## src/rtl/serial_subtractor_if.sv

```systemverilog
// Handshake and operand/result bundle for the digit-serial subtractor.
interface serial_subtractor_if #(
    parameter int WIDTH = 32
);
    logic             i_valid;
    logic             o_ready;
    logic [WIDTH-1:0] i_a;
    logic [WIDTH-1:0] i_b;
    logic             o_valid;
    logic             i_ready;
    logic [WIDTH-1:0] o_diff;
    logic             o_borrow;
    logic             o_ovf;

    modport slave (
        input  i_valid, i_a, i_b, i_ready,
        output o_ready, o_valid, o_diff, o_borrow, o_ovf
    );

    modport master (
        output i_valid, i_a, i_b, i_ready,
        input  o_ready, o_valid, o_diff, o_borrow, o_ovf
    );
endinterface

```

## src/rtl/serial_subtractor.sv

```systemverilog
// Digit-serial a - b (as a + ~b + 1) reusing one DIGIT-bit adder slice over WIDTH/DIGIT cycles.
// state  | meaning
// S_IDLE | ready for operands, last result retained
// S_BUSY | one digit summed per cycle, carry kept in a flop
// S_DONE | result valid, held until downstream accepts
module serial_subtractor #(
    parameter int WIDTH = 32,
    parameter int DIGIT = 4
) (
    input logic           i_clk,
    input logic           i_rst_n,
    serial_subtractor_if.slave bus
);
    localparam int N  = WIDTH / DIGIT;
    localparam int CW = (N > 1) ? $clog2(N) : 1;

    typedef enum logic [1:0] {S_IDLE, S_BUSY, S_DONE} state_t;

    state_t           state_q, state_d;
    logic [WIDTH-1:0] a_q, a_d;
    logic [WIDTH-1:0] b_q, b_d;
    logic [WIDTH-1:0] res_q, res_d;
    logic [WIDTH-1:0] diff_q, diff_d;
    logic             carry_q, carry_d;
    logic             borrow_q, borrow_d;
    logic             ovf_q, ovf_d;
    logic             amsb_q, amsb_d;
    logic             bmsb_q, bmsb_d;
    logic [CW-1:0]    cnt_q, cnt_d;

    logic [DIGIT:0]   slice;
    logic [WIDTH-1:0] res_shift;

    assign slice = {1'b0, a_q[DIGIT-1:0]} + {1'b0, b_q[DIGIT-1:0]}
                 + (DIGIT+1)'(carry_q);
    // New digit enters at the top so digit 0 lands at the bottom after N shifts.
    assign res_shift = (res_q >> DIGIT) | (WIDTH'(slice[DIGIT-1:0]) << (WIDTH - DIGIT));

    always_ff @(posedge i_clk or negedge i_rst_n) begin
        if (!i_rst_n) begin
            state_q  <= S_IDLE;
            a_q      <= '0;
            b_q      <= '0;
            res_q    <= '0;
            diff_q   <= '0;
            carry_q  <= 1'b0;
            borrow_q <= 1'b0;
            ovf_q    <= 1'b0;
            amsb_q   <= 1'b0;
            bmsb_q   <= 1'b0;
            cnt_q    <= '0;
        end else begin
            state_q  <= state_d;
            a_q      <= a_d;
            b_q      <= b_d;
            res_q    <= res_d;
            diff_q   <= diff_d;
            carry_q  <= carry_d;
            borrow_q <= borrow_d;
            ovf_q    <= ovf_d;
            amsb_q   <= amsb_d;
            bmsb_q   <= bmsb_d;
            cnt_q    <= cnt_d;
        end
    end

    always_comb begin
        state_d  = state_q;
        a_d      = a_q;
        b_d      = b_q;
        res_d    = res_q;
        diff_d   = diff_q;
        carry_d  = carry_q;
        borrow_d = borrow_q;
        ovf_d    = ovf_q;
        amsb_d   = amsb_q;
        bmsb_d   = bmsb_q;
        cnt_d    = cnt_q;

        case (state_q)
            S_IDLE: begin
                if (bus.i_valid) begin
                    a_d     = bus.i_a;
                    b_d     = ~bus.i_b;
                    res_d   = '0;
                    carry_d = 1'b1;
                    cnt_d   = '0;
                    amsb_d  = bus.i_a[WIDTH-1];
                    bmsb_d  = bus.i_b[WIDTH-1];
                    state_d = S_BUSY;
                end
            end
            S_BUSY: begin
                res_d   = res_shift;
                a_d     = a_q >> DIGIT;
                b_d     = b_q >> DIGIT;
                carry_d = slice[DIGIT];
                cnt_d   = cnt_q + CW'(1);
                if (cnt_q == CW'(N - 1)) begin
                    diff_d   = res_shift;
                    borrow_d = ~slice[DIGIT];
                    ovf_d    = (amsb_q != bmsb_q) && (res_shift[WIDTH-1] != amsb_q);
                    state_d  = S_DONE;
                end
            end
            S_DONE: begin
                if (bus.i_ready) begin
                    state_d = S_IDLE;
                end
            end
            default: state_d = S_IDLE;
        endcase
    end

    assign bus.o_ready  = (state_q == S_IDLE);
    assign bus.o_valid  = (state_q == S_DONE);
    assign bus.o_diff   = diff_q;
    assign bus.o_borrow = borrow_q;
    assign bus.o_ovf    = ovf_q;
endmodule

```

## src/flat_wrapper.sv

```systemverilog
// flat-port wrapper written by rule: the top's interface ports become plain ports
module serial_subtractor_flat 
#(
    parameter int WIDTH = 32,
    parameter int DIGIT = 4
)
  (i_clk, i_rst_n, bus_i_valid, bus_i_a, bus_i_b, bus_i_ready, bus_o_ready, bus_o_valid, bus_o_diff, bus_o_borrow, bus_o_ovf);
  serial_subtractor_if #(.WIDTH(WIDTH)) bus_i ();
  input logic i_clk;
  input logic i_rst_n;
  input wire logic [$bits(bus_i.i_valid)-1:0] bus_i_valid;
  input wire logic [$bits(bus_i.i_a)-1:0] bus_i_a;
  input wire logic [$bits(bus_i.i_b)-1:0] bus_i_b;
  input wire logic [$bits(bus_i.i_ready)-1:0] bus_i_ready;
  output wire logic [$bits(bus_i.o_ready)-1:0] bus_o_ready;
  output wire logic [$bits(bus_i.o_valid)-1:0] bus_o_valid;
  output wire logic [$bits(bus_i.o_diff)-1:0] bus_o_diff;
  output wire logic [$bits(bus_i.o_borrow)-1:0] bus_o_borrow;
  output wire logic [$bits(bus_i.o_ovf)-1:0] bus_o_ovf;
  assign bus_i.i_valid = bus_i_valid;
  assign bus_i.i_a = bus_i_a;
  assign bus_i.i_b = bus_i_b;
  assign bus_i.i_ready = bus_i_ready;
  assign bus_o_ready = bus_i.o_ready;
  assign bus_o_valid = bus_i.o_valid;
  assign bus_o_diff = bus_i.o_diff;
  assign bus_o_borrow = bus_i.o_borrow;
  assign bus_o_ovf = bus_i.o_ovf;
  serial_subtractor #(.WIDTH(WIDTH), .DIGIT(DIGIT)) u_core (.i_clk(i_clk), .i_rst_n(i_rst_n), .bus(bus_i));
endmodule
```

## config.mk

```make
export PLATFORM = asap7
export DESIGN_NAME = serial_subtractor_flat
export DESIGN_NICKNAME = d
export VERILOG_FILES = /design/src/rtl/serial_subtractor_if.sv /design/src/rtl/serial_subtractor.sv /design/src/flat_wrapper.sv
export SDC_FILE = /design/constraint.sdc
export NUM_CORES = 1
export LEC_CHECK = 0
export ABC_AREA = 1
export ABC_CLOCK_PERIOD_IN_PS = 250
export BUFFER_PORTS_ARGS = -buffer_cell BUFx3_ASAP7_75t_R
export CAP_MARGIN = 25
export CORE_AREA = 2 2 15.7 15.9
export CORNER = TC
export CTS_CLUSTER_SIZE = 28
export DETAILED_ROUTE_END_ITERATION = 6
export DIE_AREA = 0 0 17.7 17.9
export PLACE_DENSITY = 0.76
export SETUP_SLACK_MARGIN = 50.0
export SLEW_MARGIN = 30
export SYNTH_ARGS = -nofsm -noshare
export SYNTH_HDL_FRONTEND = slang
export SYNTH_SLANG_ARGS = --single-unit
export TNS_END_PERCENT = 50
```

## constraint.sdc

```tcl
# times in ps, capacitances in fF
create_clock -name i_clk -period 250 [get_ports i_clk]
set_input_delay 12.5 -clock i_clk [delete_from_list [all_inputs] [get_ports i_clk]]
set_output_delay 12.5 -clock i_clk [all_outputs]
set_load 2 [all_outputs]
```

==> impl_metrics.csv <==
group,metric,value,unit
outcome,status,"finished, violations left",
outcome,violations,"setup timing",
setup_path,path_class,"reg -> reg",
grt,grt_usage,9.09,%
cells_and_area,finalNonFillerCells,1221,
floorplan,coreArea,184,sq um
setup_path,slowest_delay,69,ps
setup_path,path_buf_inv,3,
yosys,synth_top_cell_by_area,"DFFASRHQNx1",
yosys,avgSynthCellArea,0.151,sq um
placement,numPortBuffers,103,
setup_path,cp_slowest_cell,"DFFASRHQNx1",
placement,dp_hpwl,1.37,mm
cts,cts_max_level,4,
setup_path,worst_setup_path_end_kind,"flip-flop",
placement,place_inst,947,
cts,clock-root-buffer,"BUFx4",
timing,max_slew_margin,57.4,%
cts,numCtsBuffers,17,
floorplan,dieArea,317,sq um
route,firstDrtPassIters,4,
setup_path,path_cells,"BUFx3, INVx4, NOR2x2, AND3x4, BUFx12f, NOR2x1, AO21x2",
pwr,ir_drop,9.70,mV
yosys,synth_top_area_share,53.5,%
cts,cts.clk_slew.worst_paths,15,ps
cells_and_area,drive_gt1_share,43.2,%
timing,max_freq,3860,MHz
cells_and_area,syn_to_final_growth,47.0,%
flow_run,maxCapViolations,0,
route,wire_per_inst,2.04,um
route,route.detailed.drc,0,
timing,tightestPinTransition,136,ps
floorplan,die_height,17.9,um
pwr,power_density,27900,mW/mm^2
timing,skew,5.64,ps
yosys,synth_area_leaders,"DFFASRHQNx1 (54%), AO21x1 (11%), NOR2x1 (11%)",
cts,cts_tree,"done",
setup_path,crit_family,"simple AND/OR/NAND/NOR gates",
cells_and_area,final_cell_mix,"BUFx2 (210), DFFASRHQNx1 (134), TIEHIx1 (134)",
yosys,ys_seq_elements,134,
timing,final.setup.tns,-184,ps
timing,finalSetupViolCount,47,
floorplan,rows,50,
yosys,synthCells,629,
cells_and_area,antenna_cells,0,
grt,grt_overflow,0,
timing,period_needed,259,ps
yosys,synth_seq_area_share,53.5,%
cts,cts_num_sinks,134,
cells_and_area,final_common_cell,"BUFx2",
min_path,hold_path_class,"in -> reg",
route,avgViaCountPerCell,6.55,
route,drtIter0Drc,325,
cells_and_area,final_util,76.0,%
floorplan,pin_count,104,
setup_path,required,314,ps
yosys,syn_area,94.9,sq um
grt,grt_pass1_vias,7421,
setup_path,cp_num_cells,7,
timing,fin_crit_sh,104,%
setup_path,rr_startpoint,"u_core.state_q[1]$_DFFE_PN0P_",
cts,cts_buffer_depth,2,
yosys,yosysUniqueCellTypes,29,
timing,hold_viol,0,
setup_path,reg2reg_to,"u_core.bus.o_diff[22]$_DFFE_PN0P_",
cells_and_area,final_nets,1179,
setup_path,crit_path_start,"u_core.state_q[1]$_DFFE_PN0P_",
setup_path,worstSetupEndpoint,"u_core.bus.o_diff[22]$_DFFE_PN0P_",
timing,setup_ws,-9.33,ps
route,ant_nets,0,
route,vias,8002,
floorplan,start_util,51.7,%
setup_path,crit_arrival,323,ps
pwr,leakagePower,106,nW
grt,grt_max_degree,45,
route,totalWireLength,2.49,mm
setup_path,cp-start-kind,"flip-flop",
placement,gp_congestion,0.562,
setup_path,reg2reg_slack,-9,ps
timing,slew_viol_final,0,
yosys,yosys_warnings,1,
setup_path,reg2regPathDepth,7,
pwr,total_power,3.90,mW
setup_path,critPathMaxFanout,26,
timing,rsz0062_at_grt,"true",
cts,clkLatencyLatePin,84,ps
grt,grt_pass1_wl,3.80,mm
floorplan,fp.dieW,17.7,um
[how the worst min path moves through the flow]
| stage | from | endpoint | slack [ps] | cells past startpoint |
|---|---|---|---|---|
| finish | bus_i_b[21] | u_core.b_q[21]$_DFFE_PN0P_ | 4 | 6 |
| global placement | bus_i_b[29] | u_core.b_q[29]$_DFFE_PN0P_ | 25 | 2 |
| CTS | bus_i_b[11] | u_core.b_q[11]$_DFFE_PN0P_ | 0.05 | 6 |
| detailed placement | bus_i_b[30] | u_core.b_q[30]$_DFFE_PN0P_ | 25 | 2 |
| global route | bus_i_b[21] | u_core.b_q[21]$_DFFE_PN0P_ | 0.9 | 6 |
| floorplan | i_rst_n | u_core.a_q[0]$_DFFE_PN0P_ | -9 | 0 |
[state kept, by name, summed over array words and instances, names as in the netlist]
signal,flops
u_core.res_q,28
u_core.bus.o_ovf,1
u_core.b_q,32
u_core.bmsb_q,1
u_core.amsb_q,1
u_core.state_q,2
u_core.carry_q,1
u_core.cnt_q,3
u_core.bus.o_borrow,1
u_core.bus.o_diff,32
u_core.a_q,32
[metal layers]
metal / track usage (%) / wire length, um / share of wire [%]
M7: 0 / 0 / 0
M6: 0 / 0 / 0
M5: 2.67 / 82 / 3.3
M4: 3.32 / 316 / 13
M3: 19.8 / 1340 / 54
M2: 18.4 / 747 / 30
[worst reg2reg max path: cells and delay by family, from the launching register on]
family                 cells  stage delay [ps]
AOI/OAI and AO/OA          1               19
and+or+nand+nor            3               89
buffers and inverters      3               65
DFF                        1               69
[synth_stat cells]
cell         instances
AND2x2               3
AND3x1               7
AND3x4               1
AO21x1             120
AO21x2              30
AO22x1               1
AO32x1              31
AOI21x1              4
AOI22x1              4
BUFx12f              4
BUFx2               19
BUFx3               10
BUFx4f               5
BUFx6f               6
DFFASRHQNx1        134
FAx1                 2
INVx1               80
INVx3                3
INVx4                1
NAND2x1              4
NOR2x1             118
NOR2x2               1
OA21x2               5
OAI21x1             26
OAI22x1              4
OR3x1                1
TIEHIx1              1
XNOR2x2              2
XOR2x2               2
[cell families (layout without fill, tap and decap cells)]
family,count (synthesis),in the layout,share of synthesized area [%]
compound gates,225,225,23.7
simple gates,135,135,12.6
flops,134,134,53.5
buf+inv,128,487,9.03
xor+xnor,4,4,0.676
fa+ha+maj,2,2,0.430
other cells,1,134,0.0461
[per-stage QoR]
step,setup WS [ps],cell area [sq um],hold WS (ps)
after floorplan,1.66,103,-8.66
after global placement,-1.33,112,24.6
after detailed placement,-7.13,112,24.8
after CTS,4.37,136,0.0486
after global routing,-12.9,140,0.935
final,-9.33,140,4.43
[timing repair]
item	4_1_cts	5_1_grt
resized for setup	45	34
pin swaps	3	6
hold buffers	200	6
setup buffers	15	6
endpoints found under the hold margin	203	6
gates cloned	8	8
setup endpoints to repair	139	170
[report_power, final]
group | switching (mW) | internal [mW] | leakage [nW] | total, mW
clock network | 0.252 | 0.408 | 7.66 | 0.659
logic | 0.975 | 1.03 | 76.1 | 2.00
registers | 0.230 | 1.01 | 21.9 | 1.23
total | 1.46 | 2.44 | 106 | 3.90
[area by class of cell]
cell class	count	area (sq um)
Sequential cell	134	50.8
Fill cell	729	44.1
Multi-Input combinational cell	366	37.3
Timing Repair Buffer	369	33.1
Tie cell	134	5.86
Clock buffer	27	4.96
Inverter	84	4.08
Tap cell	100	2.92
Clock inverter	4	0.350
Timing Repair inverter	3	0.204
(Power assumes the default switching activity.)
